**config.mk**
```make
export PLATFORM = asap7
export DESIGN_NAME = pipe_stage_skid_flat
export DESIGN_NICKNAME = d
export VERILOG_FILES = /design/src/rtl/pipe_stage_skid_if.sv /design/src/rtl/pipe_stage_skid.sv /design/src/flat_wrapper.sv
export SDC_FILE = /design/constraint.sdc
export NUM_CORES = 1
export LEC_CHECK = 0
export ABC_CLOCK_PERIOD_IN_PS = 289
export BUFFER_PORTS_ARGS = -buffer_cell BUFx2_ASAP7_75t_R
export CORE_ASPECT_RATIO = 1.5
export CORE_UTILIZATION = 49
export CORNER = TC
export CTS_BUF_LIST = BUFx2_ASAP7_75t_R BUFx4_ASAP7_75t_R BUFx8_ASAP7_75t_R
export DETAILED_ROUTE_END_ITERATION = 7
export GPL_ROUTABILITY_DRIVEN = 0
export PLACE_DENSITY_LB_ADDON = 0.12
export SYNTH_ARGS = -nofsm -noshare
export SYNTH_HDL_FRONTEND = slang
export SYNTH_SLANG_ARGS = --single-unit
```
**constraint.sdc**
```tcl
# times in ps, capacitances in fF
create_clock -name CLK -period 289 [get_ports CLK]
set_input_delay 28.9 -clock CLK [delete_from_list [all_inputs] [get_ports CLK]]
set_output_delay 28.9 -clock CLK [all_outputs]
set_load 1 [all_outputs]
```
**src/rtl/pipe_stage_skid_if.sv**
```systemverilog
// Handshake bundle for one pipeline stage register: the upstream
// valid/ready beat, the downstream valid/ready beat, the hazard-unit
// flush and the occupancy report.
interface pipe_stage_skid_if #(
   parameter int DATA_W = 96,
   parameter int CTRL_W = 6,
   parameter int REG_W  = 5
) ();
   logic              in_valid;
   logic              in_ready;
   logic [DATA_W-1:0] in_data;
   logic [CTRL_W-1:0] in_ctrl;
   logic [REG_W-1:0]  in_wrin;
   logic              flush;
   logic              out_valid;
   logic              out_ready;
   logic [DATA_W-1:0] out_data;
   logic [CTRL_W-1:0] out_ctrl;
   logic [REG_W-1:0]  out_wrin;
   logic [1:0]        occupancy;

   // Producer/consumer side (drives beats in, accepts beats out)
   modport master (
      output in_valid, in_data, in_ctrl, in_wrin, flush, out_ready,
      input  in_ready, out_valid, out_data, out_ctrl, out_wrin, occupancy
   );

   // Stage register side
   modport slave (
      input  in_valid, in_data, in_ctrl, in_wrin, flush, out_ready,
      output in_ready, out_valid, out_data, out_ctrl, out_wrin, occupancy
   );
endinterface

```
**src/rtl/pipe_stage_skid.sv**
```systemverilog
// Pipeline stage register with valid/ready handshake, stall, flush-to-bubble
// and an optional 2-entry skid buffer. A bubble carries zero control bits
// and a zero destination register, so it behaves as a NOP downstream.
// SKID=1: main + skid entry, in_ready is a register.
// SKID=0: single main entry, in_ready = out_ready | !out_valid.
module pipe_stage_skid #(
   parameter int DATA_W = 96,
   parameter int CTRL_W = 6,
   parameter int REG_W  = 5,
   parameter int SKID   = 1
) (
   input logic             CLK,
   input logic             RESET_N,
   pipe_stage_skid_if.slave bus
);

   localparam logic [1:0] ST_EMPTY = 2'd0;
   localparam logic [1:0] ST_ONE   = 2'd1;
   localparam logic [1:0] ST_FULL  = 2'd2;
   localparam logic       USE_SKID = (SKID != 0);

   logic [1:0]        state_q, state_d;
   logic              valid_q;
   logic              in_ready_q;
   logic [DATA_W-1:0] data_q;
   logic [CTRL_W-1:0] ctrl_q;
   logic [REG_W-1:0]  wrin_q;
   logic [DATA_W-1:0] skid_data_q;
   logic [CTRL_W-1:0] skid_ctrl_q;
   logic [REG_W-1:0]  skid_wrin_q;

   logic in_ready;
   logic in_fire;
   logic out_fire;
   logic load_main_in;
   logic load_main_skid;
   logic load_skid;

   // Without a skid entry the stage can only take a beat when the held one
   // leaves in the same cycle (or nothing is held).
   assign in_ready = USE_SKID ? in_ready_q : (bus.out_ready | ~valid_q);
   assign in_fire  = bus.in_valid & in_ready;
   assign out_fire = valid_q & bus.out_ready;

   assign bus.in_ready  = in_ready;
   assign bus.out_valid = valid_q;
   assign bus.out_data  = data_q;
   assign bus.out_ctrl  = ctrl_q;
   assign bus.out_wrin  = wrin_q;
   assign bus.occupancy = state_q;

   // Next-state and load selection; flush overrides any handshake.
   always_comb begin
      state_d        = state_q;
      load_main_in   = 1'b0;
      load_main_skid = 1'b0;
      load_skid      = 1'b0;
      if (bus.flush) begin
         state_d = ST_EMPTY;
      end else begin
         case (state_q)
            ST_EMPTY: begin
               if (in_fire) begin
                  state_d      = ST_ONE;
                  load_main_in = 1'b1;
               end else begin
                  state_d = ST_EMPTY;
               end
            end
            ST_ONE: begin
               if (in_fire && out_fire) begin
                  state_d      = ST_ONE;
                  load_main_in = 1'b1;
               end else if (in_fire && USE_SKID) begin
                  state_d   = ST_FULL;
                  load_skid = 1'b1;
               end else if (out_fire) begin
                  state_d = ST_EMPTY;
               end else begin
                  state_d = ST_ONE;
               end
            end
            ST_FULL: begin
               if (out_fire) begin
                  state_d        = ST_ONE;
                  load_main_skid = 1'b1;
               end else begin
                  state_d = ST_FULL;
               end
            end
            default: begin
               state_d = ST_EMPTY;
            end
         endcase
      end
   end

   // Control registers: state, output valid and the registered in_ready.
   always_ff @(posedge CLK) begin
      if (!RESET_N) begin
         state_q    <= ST_EMPTY;
         valid_q    <= 1'b0;
         in_ready_q <= 1'b0;
      end else begin
         state_q    <= state_d;
         valid_q    <= (state_d != ST_EMPTY);
         in_ready_q <= (state_d != ST_FULL);
      end
   end

   // Main (output) entry; control and destination drop to zero on a bubble,
   // the payload keeps its last value.
   always_ff @(posedge CLK) begin
      if (!RESET_N) begin
         data_q <= {DATA_W{1'b0}};
         ctrl_q <= {CTRL_W{1'b0}};
         wrin_q <= {REG_W{1'b0}};
      end else begin
         if (load_main_in) begin
            data_q <= bus.in_data;
         end else if (load_main_skid) begin
            data_q <= skid_data_q;
         end else begin
            data_q <= data_q;
         end
         if (state_d == ST_EMPTY) begin
            ctrl_q <= {CTRL_W{1'b0}};
            wrin_q <= {REG_W{1'b0}};
         end else if (load_main_in) begin
            ctrl_q <= bus.in_ctrl;
            wrin_q <= bus.in_wrin;
         end else if (load_main_skid) begin
            ctrl_q <= skid_ctrl_q;
            wrin_q <= skid_wrin_q;
         end else begin
            ctrl_q <= ctrl_q;
            wrin_q <= wrin_q;
         end
      end
   end

   // Skid entry: catches the beat accepted while the output is stalled.
   always_ff @(posedge CLK) begin
      if (!RESET_N) begin
         skid_data_q <= {DATA_W{1'b0}};
         skid_ctrl_q <= {CTRL_W{1'b0}};
         skid_wrin_q <= {REG_W{1'b0}};
      end else if (bus.flush) begin
         skid_data_q <= {DATA_W{1'b0}};
         skid_ctrl_q <= {CTRL_W{1'b0}};
         skid_wrin_q <= {REG_W{1'b0}};
      end else if (load_skid) begin
         skid_data_q <= bus.in_data;
         skid_ctrl_q <= bus.in_ctrl;
         skid_wrin_q <= bus.in_wrin;
      end else begin
         skid_data_q <= skid_data_q;
         skid_ctrl_q <= skid_ctrl_q;
         skid_wrin_q <= skid_wrin_q;
      end
   end

endmodule

```
**src/flat_wrapper.sv**
```systemverilog
// flat-port wrapper written by rule: the top's interface ports become plain ports
module pipe_stage_skid_flat 
#(
   parameter int DATA_W = 96,
   parameter int CTRL_W = 6,
   parameter int REG_W  = 5,
   parameter int SKID   = 1
)
  (CLK, RESET_N, bus_in_valid, bus_in_data, bus_in_ctrl, bus_in_wrin, bus_flush, bus_out_ready, bus_in_ready, bus_out_valid, bus_out_data, bus_out_ctrl, bus_out_wrin, bus_occupancy);
  pipe_stage_skid_if #(.DATA_W(DATA_W), .CTRL_W(CTRL_W), .REG_W(REG_W)) bus_i ();
  input logic CLK;
  input logic RESET_N;
  input wire logic [$bits(bus_i.in_valid)-1:0] bus_in_valid;
  input wire logic [$bits(bus_i.in_data)-1:0] bus_in_data;
  input wire logic [$bits(bus_i.in_ctrl)-1:0] bus_in_ctrl;
  input wire logic [$bits(bus_i.in_wrin)-1:0] bus_in_wrin;
  input wire logic [$bits(bus_i.flush)-1:0] bus_flush;
  input wire logic [$bits(bus_i.out_ready)-1:0] bus_out_ready;
  output wire logic [$bits(bus_i.in_ready)-1:0] bus_in_ready;
  output wire logic [$bits(bus_i.out_valid)-1:0] bus_out_valid;
  output wire logic [$bits(bus_i.out_data)-1:0] bus_out_data;
  output wire logic [$bits(bus_i.out_ctrl)-1:0] bus_out_ctrl;
  output wire logic [$bits(bus_i.out_wrin)-1:0] bus_out_wrin;
  output wire logic [$bits(bus_i.occupancy)-1:0] bus_occupancy;
  assign bus_i.in_valid = bus_in_valid;
  assign bus_i.in_data = bus_in_data;
  assign bus_i.in_ctrl = bus_in_ctrl;
  assign bus_i.in_wrin = bus_in_wrin;
  assign bus_i.flush = bus_flush;
  assign bus_i.out_ready = bus_out_ready;
  assign bus_in_ready = bus_i.in_ready;
  assign bus_out_valid = bus_i.out_valid;
  assign bus_out_data = bus_i.out_data;
  assign bus_out_ctrl = bus_i.out_ctrl;
  assign bus_out_wrin = bus_i.out_wrin;
  assign bus_occupancy = bus_i.occupancy;
  pipe_stage_skid #(.DATA_W(DATA_W), .CTRL_W(CTRL_W), .REG_W(REG_W), .SKID(SKID)) u_core (.CLK(CLK), .RESET_N(RESET_N), .bus(bus_i));
endmodule
```
==> out/metrics.yaml, run 1 <==
seq_area_frac_synth_pct: 43.1
hold_violations: 0
fin_crit_ps: 292
first_iter_violations: 196
critical_path_class: "reg2reg"
path_clk_slew_ps: 17
drt_pass1_iterations: 4
dr_total_vias: 12300
tritoncts: "built"
fin_skew_ps: 6.51
synth_nets: 1226
violations: "negative setup slack"
diodes: 0
cp_data_arrival_time_ps: 377
grtUsageTotal_pct: 11.3
io_buffers: 222
htreeDepth: 1
async_reset_ff_share_pct: 0
ys_warn_count: 1
post-place-cells: 1421
ios: 223
syn-cell-area_um2: 147
routed_wl_um: 3600
drive_gt1_share_pct: 53.3
status: "finished, violations left"
end_kind: "register"
holdPathStages: 4
p_per_area_mw_per_mm2: 10100
root_buffer: "BUFx4"
rsz0062_at_grt: "yes"
m4_length_um: 346
setup_violations: 9
grt_max_degree: 68
avgRoutedWirePerCell_um: 2.00
leakage_nw: 202
final_cells: 1798
ys_ff_latch: 218
syn_avg_cell_area_um2: 0.132
drv_slew: 0
rows: 78
grt_first_pass_wirelength_um: 5680
ir_drop_v: 0.00410
worstRegToRegCells: 8
cap_violations: 0
ant_nets: 0
grt_pass1_vias: 11700
fin_crit_sh_pct: 101
die_height_um: 23.2
fillers: 1615
setup.worst_path.start_class: "register"
synth_cells: 1114
m3_length_um: 1830
drc: 0
syn_to_final_growth_pct: 32.5
tns_ps: -10.2
relSlewSlack_pct: 65.1
maxClockFrequency_mhz: 3430
synth_cell_types: 24
min_path_type: "in2reg"
worst_slew_pin_slew_ps: 112
nNetsFinal: 1736
grt_overflow: 0
vias_per_cell: 6.83
cts_buffer_depth: 3
synthFlopType: "DFFHQNx1"
core_um2: 297
wl_m2_um: 1320
crit_required_ps: 375
cts_buffers: 25
fp.dieW_um: 16.2
die_area_um2: 375
start_util_pct: 49.6
clk_latency_ps: 98
clkSinkCount: 218
crit_fanout: 14
timing.final.ws_setup_ps: -2.58
hpwl_um: 2210
==> synth_stat cells (2+ instances only) <==
cell type  count  area [µm²]
AND2x2         6       0.525
AO21x1       216        18.9
AOI21x1      107        12.5
BUFx12f        7        1.84
BUFx2         72        5.25
BUFx3         27        2.36
BUFx4f         2       0.233
BUFx6f         8        1.17
DFFHQNx1     218        63.6
INVx1        112        4.90
INVx2          2       0.117
NAND2x1      107        9.36
OA211x2      214        25.0
OA21x2         4       0.408
OR3x1          2       0.175
OR4x1          2       0.204
==> cells by family (layout without fill, tap and decap cells) <==
group                  Yosys count  in the layout  share of synthesized area, %
AO/OA/AOI/OAI                  544            544                          38.8
flip-flops                     218            218                          43.1
buffers and inverters          231            759                          10.8
AND/OR/NAND/NOR                121            121                          7.28
==> layout make-up <==
cell class	instances	area [µm²]	area share [%]
clock buffers	40	6.47	3.32
clock inverters	5	0.350	0.179
inverters	115	5.12	2.62
multi-input cells	665	67.9	34.8
flip-flops and latches	218	63.6	32.6
well taps	156	4.55	2.33
repair buffers	599	47.2	24.2
==> metrics by stage <==
step	util, %	power, mW	setup slack (ps)	instance area (µm²)	hold WS [ps]
after detailed placement	55.0	1.20	16.5	163	65.9
after floorplan	-	1.13	13.7	147	40.5
final	65.8	1.98	-2.58	195	7.12
after CTS	64.6	1.97	3.66	192	-35.7
after global routing	65.8	2.03	-6.79	195	1.37
after global placement	55.0	1.20	16.4	163	66.0
==> report_power, final <==
| part | total [mW] | switching (mW) | internal (mW) |
|---|---|---|---|
| combinational | 0.292 | 0.138 | 0.153 |
| sequential | 0.933 | 0.00717 | 0.926 |
| clock | 0.751 | 0.323 | 0.428 |
| total | 1.98 | 0.468 | 1.51 |
==> routing by layer <==
metal  vias to the layer above  global-route usage [%]  share of wire, %
M5                           0                    2.57               2.8
M6                           0                       0                 0
M3                         676                    24.5                51
M7                           -                       0                 0
M2                        6565                    24.7                37
M4                         121                    2.94               9.6
M1                        4915                       -                 -
==> critical path: stages, from the launching register on <==
cell	delay [ps]
DFFHQNx1	61
INVx3	11
OR4x1	37
OR3x1	39
BUFx6f	29
BUFx3	36
NAND2x1	15
OA211x2	29
BUFx2	19
==> path summary, 6_finish.rpt <==
kind                                       start                                  end  slack (ps)
max           u_core.bus.occupancy[1]$_SDFF_PN0_   u_core.skid_wrin_q[0]$_SDFFE_PP0P_          -3
min                                bus_out_ready       u_core.bus.in_ready$_SDFF_PN0_           7
max reg2reg   u_core.bus.occupancy[1]$_SDFF_PN0_   u_core.skid_wrin_q[0]$_SDFFE_PP0P_          -3
min reg2reg  u_core.skid_data_q[73]$_SDFFE_PP0P_  u_core.skid_data_q[73]$_SDFFE_PP0P_          85
==> cell usage in the layout, fill, tap and decap left out, drive strengths merged, types with 2 or more instances in the layout <==
cell    count
AND2        7
AO21      216
AOI21     107
BUF       639
DFFHQN    218
INV       120
NAND2     108
OA21        4
OA211     214
OR3         2
OR4         2
==> flip-flops by register name (all words and copies together) (netlist names) <==
register and flops:
u_core.bus.out_data 96, u_core.skid_data_q 96, u_core.bus.out_ctrl 6, u_core.skid_ctrl_q 6
u_core.bus.out_wrin 5, u_core.skid_wrin_q 5, u_core.bus.occupancy 2, u_core.bus.in_ready 1
u_core.bus.out_valid 1
==> what timing repair did <==
action                                 CTS  global route
hold buffers                           295            35
setup endpoints to repair                0            54
gates resized for setup                  0             7
endpoints found under the hold margin  217            31
setup buffers                            0             2
Power figures use the tool's default switching activity.
==> run 2: changes to the inputs <==
--- a/config.mk
+++ b/config.mk
@@ -14,6 +14,7 @@
 export DETAILED_ROUTE_END_ITERATION = 7
 export GPL_ROUTABILITY_DRIVEN = 0
 export PLACE_DENSITY_LB_ADDON = 0.12
+export REMOVE_ABC_BUFFERS = 1
 export SYNTH_ARGS = -nofsm -noshare
 export SYNTH_HDL_FRONTEND = slang
 export SYNTH_SLANG_ARGS = --single-unit
==> run 2 against run 1 <==
The flow still finishes with violations (negative setup slack). Global-route usage rose by 0.24 points. Final cell count barely moved. Worst hold slack improved by 2.1 ps. First-iteration DRC count rose by 14%. Design area rose by 0.20%. Fmax rose by 0.51%. Critical path depth fell by 1. Utilization rose by 0.13 points.
==> out/metrics.yaml, run 2 (synthesis results as in run 1) <==
clockPowerShare_pct: 35.4  # was 38.0%
fillers: 1535  # was 1,615
final_util_pct: 65.9  # was 65.8%
drt_pass1_iterations: 4  # unchanged
p_per_area_mw_per_mm2: 9870  # was 10,100 mW/mm²
clkSinkCount: 218  # unchanged
root_buffer: "BUFx4"  # unchanged
tritoncts: "built"  # unchanged
fin_crit_ps: 290  # was 292 ps
grtUsageTotal_pct: 11.5  # was 11.3%
max_stage_delay_ps: 61  # about the same
total_power_mw: 1.93  # was 1.98 mW
vias_per_cell: 6.98  # was 6.83
worst_slew_pin_slew_ps: 137  # was 112 ps
diodes: 0  # unchanged
ios: 223  # unchanged
final_cells: 1797  # was 1,798
internal-power_mw: 1.47  # was 1.51 mW
nNetsFinal: 1739  # was 1,736
grt_overflow: 0  # unchanged
cp_slowest_cell: "DFFHQNx1"  # unchanged
drc: 0  # unchanged
violations: "negative setup slack"  # unchanged
timing.final.ws_setup_ps: -1.08  # was -2.58 ps
drv_slew: 0  # unchanged
layout_common_cells: "BUFx2, DFFHQNx1, AO21x1, OA211x2, INVx1"  # unchanged
fin_skew_ps: 7.22  # was 6.51 ps
fp.dieW_um: 16.2  # unchanged
power.sequential.fraction_pct: 48.4  # was 47.2%
fin_crit_sh_pct: 100  # was 101%
p_sw_share_pct: 23.9  # was 23.7%
grt_max_degree: 83  # was 68
drive_gt1_share_pct: 53.4  # was 53.3%
combinationalPowerShare_pct: 16.2  # was 14.8%
start_util_pct: 49.6  # unchanged
crit_fanout: 20  # was 14
routed_wl_um: 3790  # was 3600 µm
grt_pass1_vias: 11700  # about the same
critical_path_class: "reg2reg"  # unchanged
htreeDepth: 1  # unchanged
crit_required_ps: 370  # was 375 ps
path_clk_slew_ps: 16  # was 17 ps
leakage_nw: 200  # was 202 nW
maxClockFrequency_mhz: 3450  # was 3430 MHz
first_iter_violations: 223  # was 196
path_buf_inv: 3  # was 4
relSlewSlack_pct: 57.3  # was 65.1%
cts_buffers: 25  # unchanged
cp_data_arrival_time_ps: 371  # was 377 ps
avgRoutedWirePerCell_um: 2.11  # was 2.00 µm
post-place-cells: 1417  # was 1,421
min_path_type: "in2reg"  # unchanged
cts_buffer_depth: 3  # unchanged
rows: 78  # unchanged
end_kind: "register"  # unchanged
clk_latency_ps: 97  # was 98 ps
ant_nets: 0  # unchanged
power_switching_mw: 0.461  # was 0.468 mW
dr_total_vias: 12600  # was 12,300
status: "finished, violations left"  # unchanged
core_um2: 297  # unchanged
grt_first_pass_wirelength_um: 5780  # was 5680 µm
rsz0062_at_grt: "yes"  # unchanged
hpwl_um: 2160  # was 2210 µm
ir_drop_v: 0.00443  # was 0.00410 V
die_area_um2: 375  # unchanged
path_cells: "INVx3, OR4x1, OR3x2, BUFx4f, BUFx6f, NAND2x1, OA211x2"  # was INVx3, OR4x1, OR3x1, BUFx6f, BUFx3, NAND2x1, OA211x2, BUFx2
hold_violations: 0  # unchanged
path_delay_family: "simple AND/OR/NAND/NOR gates"  # was buffers and inverters
setup_violations: 1  # was 9
io_buffers: 222  # unchanged
syn_to_final_growth_pct: 32.7  # was 32.5%
die_height_um: 23.2  # unchanged
setup.worst_path.start_class: "register"  # unchanged
cap_violations: 0  # unchanged
final_common_cell: "BUFx2"  # unchanged
==> run 2: cell types whose count changed in the layout (fill, tap and decap cells not counted), moves of 2 or more <==
cell     before  now
BUFx2       555  558
BUFx6f       23   18
INVx2         5    3
BUFx8        34   28
BUFx4         3    6
BUFx4f        1    3
BUFx16f       0    2
==> run 2: worst paths after layout <==
kind | from | endpoint | slack, ps | depth (start not counted)
setup reg to reg | u_core.bus.occupancy[1]$_SDFF_PN0_ | u_core.skid_data_q[41]$_SDFFE_PP0P_ | -1 | 7
setup / recovery | u_core.bus.occupancy[1]$_SDFF_PN0_ | u_core.skid_data_q[41]$_SDFFE_PP0P_ | -1 | 7
hold reg to reg | u_core.skid_data_q[54]$_SDFFE_PP0P_ | u_core.skid_data_q[54]$_SDFFE_PP0P_ | 84 | 2
hold / removal | bus_out_ready | u_core.bus.occupancy[0]$_SDFF_PN0_ | 9 | 6
==> run 2: through the flow <==
stage                     setup TNS (ps)  setup slack [ps]  hold WS [ps]  area (µm²)
after global placement                 0              4.87          66.1         163
after CTS                              0              4.64         -7.88         190
after detailed placement               0              3.20          66.1         163
after global routing               -44.9             -4.04          5.09         196
after floorplan                  -166140              -923          33.8         136
final                              -1.08             -1.08          9.25         196
==> run 2: power by group through the flow <==
stage | registers (mW) | clock network [mW] | logic [mW]
after floorplan | 0.963 | 0 | 0.143
after global placement | 0.964 | 0 | 0.235
after detailed placement | 0.964 | 0 | 0.235
after CTS | 0.935 | 0.686 | 0.301
after global routing | 0.934 | 0.714 | 0.327
final | 0.934 | 0.683 | 0.313
==> run 2: routing by layer <==
| layer | track usage (%) | wire, µm |
|---|---|---|
| M5 | 2.86 | 123 |
| M4 | 2.64 | 363 |
| M2 | 25.3 | 1360 |
| M7 | 0 | 0 |
| M3 | 25.1 | 1940 |
| M6 | 0 | 0 |
==> run 2: worst min-delay path: stages <==
cell	delay [ps]
BUFx2	17
INVx1	10
OR4x1	18
OAI21x1	7
AO22x1	20
AND2x2	18
==> run 2: what timing repair did <==
item,4_1_cts,5_1_grt
setup buffers,0,3
endpoints found under the setup margin,17,47
pin swaps,0,3
hold buffers,292,36
gates cloned,0,9
resized for setup,2,21
hold endpoints to repair,217,51
==> run 2: area by class of cell <==
class | instances | area (µm²) | area share (%)
sequential | 218 | 63.6 | 32.5
clock inverter | 1 | 0.0583 | 0.0298
tap | 156 | 4.55 | 2.33
inverter | 115 | 5.12 | 2.62
timing repair buffer | 602 | 48.5 | 24.8
clock buffer | 40 | 5.86 | 3.00
multi-input combinational | 665 | 67.9 | 34.7
==> run 3: changes to the inputs <==
--- a/config.mk
+++ b/config.mk
@@ -5,7 +5,7 @@
 export SDC_FILE = /design/constraint.sdc
 export NUM_CORES = 1
 export LEC_CHECK = 0
-export ABC_CLOCK_PERIOD_IN_PS = 289
+export ABC_CLOCK_PERIOD_IN_PS = 340
 export BUFFER_PORTS_ARGS = -buffer_cell BUFx2_ASAP7_75t_R
 export CORE_ASPECT_RATIO = 1.5
 export CORE_UTILIZATION = 49
==> constraint.sdc (replaced) <==
# times in ps, capacitances in fF
create_clock -name CLK -period 340 [get_ports CLK]
set_input_delay 34 -clock CLK [delete_from_list [all_inputs] [get_ports CLK]]
set_output_delay 34 -clock CLK [all_outputs]
set_load 1 [all_outputs]
==> run 3 against run 2 <==
Sequential share of layout area grew 1.7 points. First-iteration DRC count is 15% higher. Wire length fell by 4.4%. Combinational power down 21%. Critical endpoint is now u_core.bus.out_data[36]$_SDFFE_PN0P_. The flow now finishes without violations. Register-to-register slack gained 14 ps. Clock power is 22% lower. Largest power group unchanged. Power is 18% lower. Final cell count down 4.8%. Clock-buffer cell count is 3 lower. Highest routed layer unchanged.
==> out/metrics.yaml, run 3 (synthesis results as in run 1) <==
r2r-start: "u_core.bus.occupancy[1]$_SDFF_PN0_"  # unchanged
fin_skew_ps: 6.20  # was 7.22 ps
crit_fanout: 108  # was 20
fillers: 1547  # was 1,535
grtUsageTotal_pct: 11.3  # was 11.5%
path_clk_slew_ps: 16  # about the same
leakage_nw: 181  # was 200 nW
cts-resized-gates: 0  # was 2
grt_max_degree: 109  # was 83
tritoncts: "built"  # unchanged
root_buffer: "BUFx4"  # unchanged
rows: 78  # unchanged
fin_crit_sh_pct: 96.2  # was 100%
whs_ps: 5.50  # was 9.25 ps
maxClockFrequency_mhz: 3060  # was 3450 MHz
start_util_pct: 49.6  # unchanged
clkSinkCount: 218  # unchanged
avgRoutedWirePerCell_um: 2.12  # was 2.11 µm
io_buffers: 222  # unchanged
hold_violations: 0  # unchanged
grt_pass1_vias: 11200  # was 11,700
cp_data_arrival_time_ps: 415  # was 371 ps
grt_overflow: 0  # unchanged
layout_common_cells: "BUFx2, DFFHQNx1, AO21x1, OA211x2, INVx1"  # unchanged
dr_total_vias: 12300  # was 12,600
ios: 223  # unchanged
drive_gt1_share_pct: 50.7  # was 53.4%
routed_wl_um: 3630  # was 3790 µm
cts_buffer_depth: 3  # unchanged
final_common_cell: "BUFx2"  # unchanged
fin_crit_ps: 327  # was 290 ps
die_area_um2: 375  # unchanged
drc: 0  # unchanged
startpoint: "u_core.bus.occupancy[1]$_SDFF_PN0_"  # unchanged
ant_nets: 0  # unchanged
drt_pass1_iterations: 4  # unchanged
status: "finished, final reports clean"  # was finished, violations left
rsz0062_at_grt: "no"  # was yes
crit_required_ps: 428  # was 370 ps
clk_latency_ps: 96  # was 97 ps
place_area_um2: 160  # was 163 µm²
drv_slew: 0  # unchanged
p_per_area_mw_per_mm2: 8480  # was 9870 mW/mm²
syn_to_final_growth_pct: 26.0  # was 32.7%
hold_start: "bus_in_data[19]"  # was bus_out_ready
nNetsFinal: 1655  # was 1,739
fin_area_um2: 186  # was 196 µm²
worst_slew_pin_slew_ps: 225  # was 137 ps
die_height_um: 23.2  # unchanged
critical_path_class: "reg2reg"  # unchanged
diodes: 0  # unchanged
end_kind: "register"  # unchanged
cts_buffers: 24  # was 25
hpwl_um: 2020  # was 2160 µm
setup_violations: 0  # was 1
fp.dieW_um: 16.2  # unchanged
setup.worst_path.start_class: "register"  # unchanged
ir_drop_v: 0.00311  # was 0.00443 V
grt_first_pass_wirelength_um: 5630  # was 5780 µm
first_iter_violations: 256  # was 223
cap_violations: 0  # unchanged
relSlewSlack_pct: 29.7  # was 57.3%
min_path_type: "in2reg"  # unchanged
core_um2: 297  # unchanged
htreeDepth: 1  # unchanged
vias_per_cell: 7.17  # was 6.98
## run 3: layout make-up
type | count | area (µm²) | area share, %
Multi-Input combinational cell | 665 | 67.9 | 36.6
Tap cell | 156 | 4.55 | 2.45
Inverter | 115 | 5.12 | 2.76
Sequential cell | 218 | 63.6 | 34.2
Timing Repair Buffer | 519 | 39.4 | 21.2
Clock buffer | 37 | 5.13 | 2.77
## run 3: metal layers
| metal | share of wire [%] | vias up | wire length, µm | track usage [%] |
|---|---|---|---|---|
| M1 | - | 4746 | - | - |
| M2 | 37 | 6646 | 1350 | 25.5 |
| M3 | 50 | 748 | 1820 | 24.2 |
| M4 | 9.8 | 127 | 356 | 2.59 |
| M5 | 2.9 | 0 | 104 | 2.62 |
| M6 | 0 | 0 | 0 | 0 |
| M7 | 0 | - | 0 | 0 |
## run 3: path summary, 6_finish.rpt
check / end / cells past startpoint / slack, ps
worst max register to register: u_core.bus.out_data[36]$_SDFFE_PN0P_ / 6 / 13
worst max-delay path: u_core.bus.out_data[36]$_SDFFE_PN0P_ / 6 / 13
worst min register to register: u_core.skid_data_q[84]$_SDFFE_PP0P_ / 2 / 85
worst min-delay path: u_core.skid_data_q[19]$_SDFFE_PP0P_ / 4 / 6
## run 3: report_power, final
part	internal [mW]	leakage (nW)	switching [mW]
Clock	0.275	6.60	0.257
Combinational	0.129	126	0.119
Sequential	0.788	48.1	0.00631
## run 3: repair_timing
| action | CTS | global route |
|---|---|---|
| endpoints found under the setup margin | 0 | 9 |
| setup buffers | 0 | 2 |
| endpoints found under the hold margin | 218 | 68 |
| hold buffers | 220 | 56 |
## run 3: worst max-delay path: stages (launching register included)
cell and delay (ps):
DFFHQNx1 68, BUFx3 27, AND3x1 31, BUFx10 65, AOI21x1 24, AO21x1 27, OA211x2 31
## run 3: through the flow
step	util [%]	setup TNS (ps)	worst slack [ps]	power, mW	cells
after floorplan	-	-155129	-872	0.940	998
after global placement	54.0	0	41.3	1.01	1395
after detailed placement	54.0	0	36.1	1.01	1395
after CTS	61.1	0	25.3	1.57	1652
after global routing	62.5	0	1.69	1.61	1710
final	62.5	0	12.9	1.57	1710
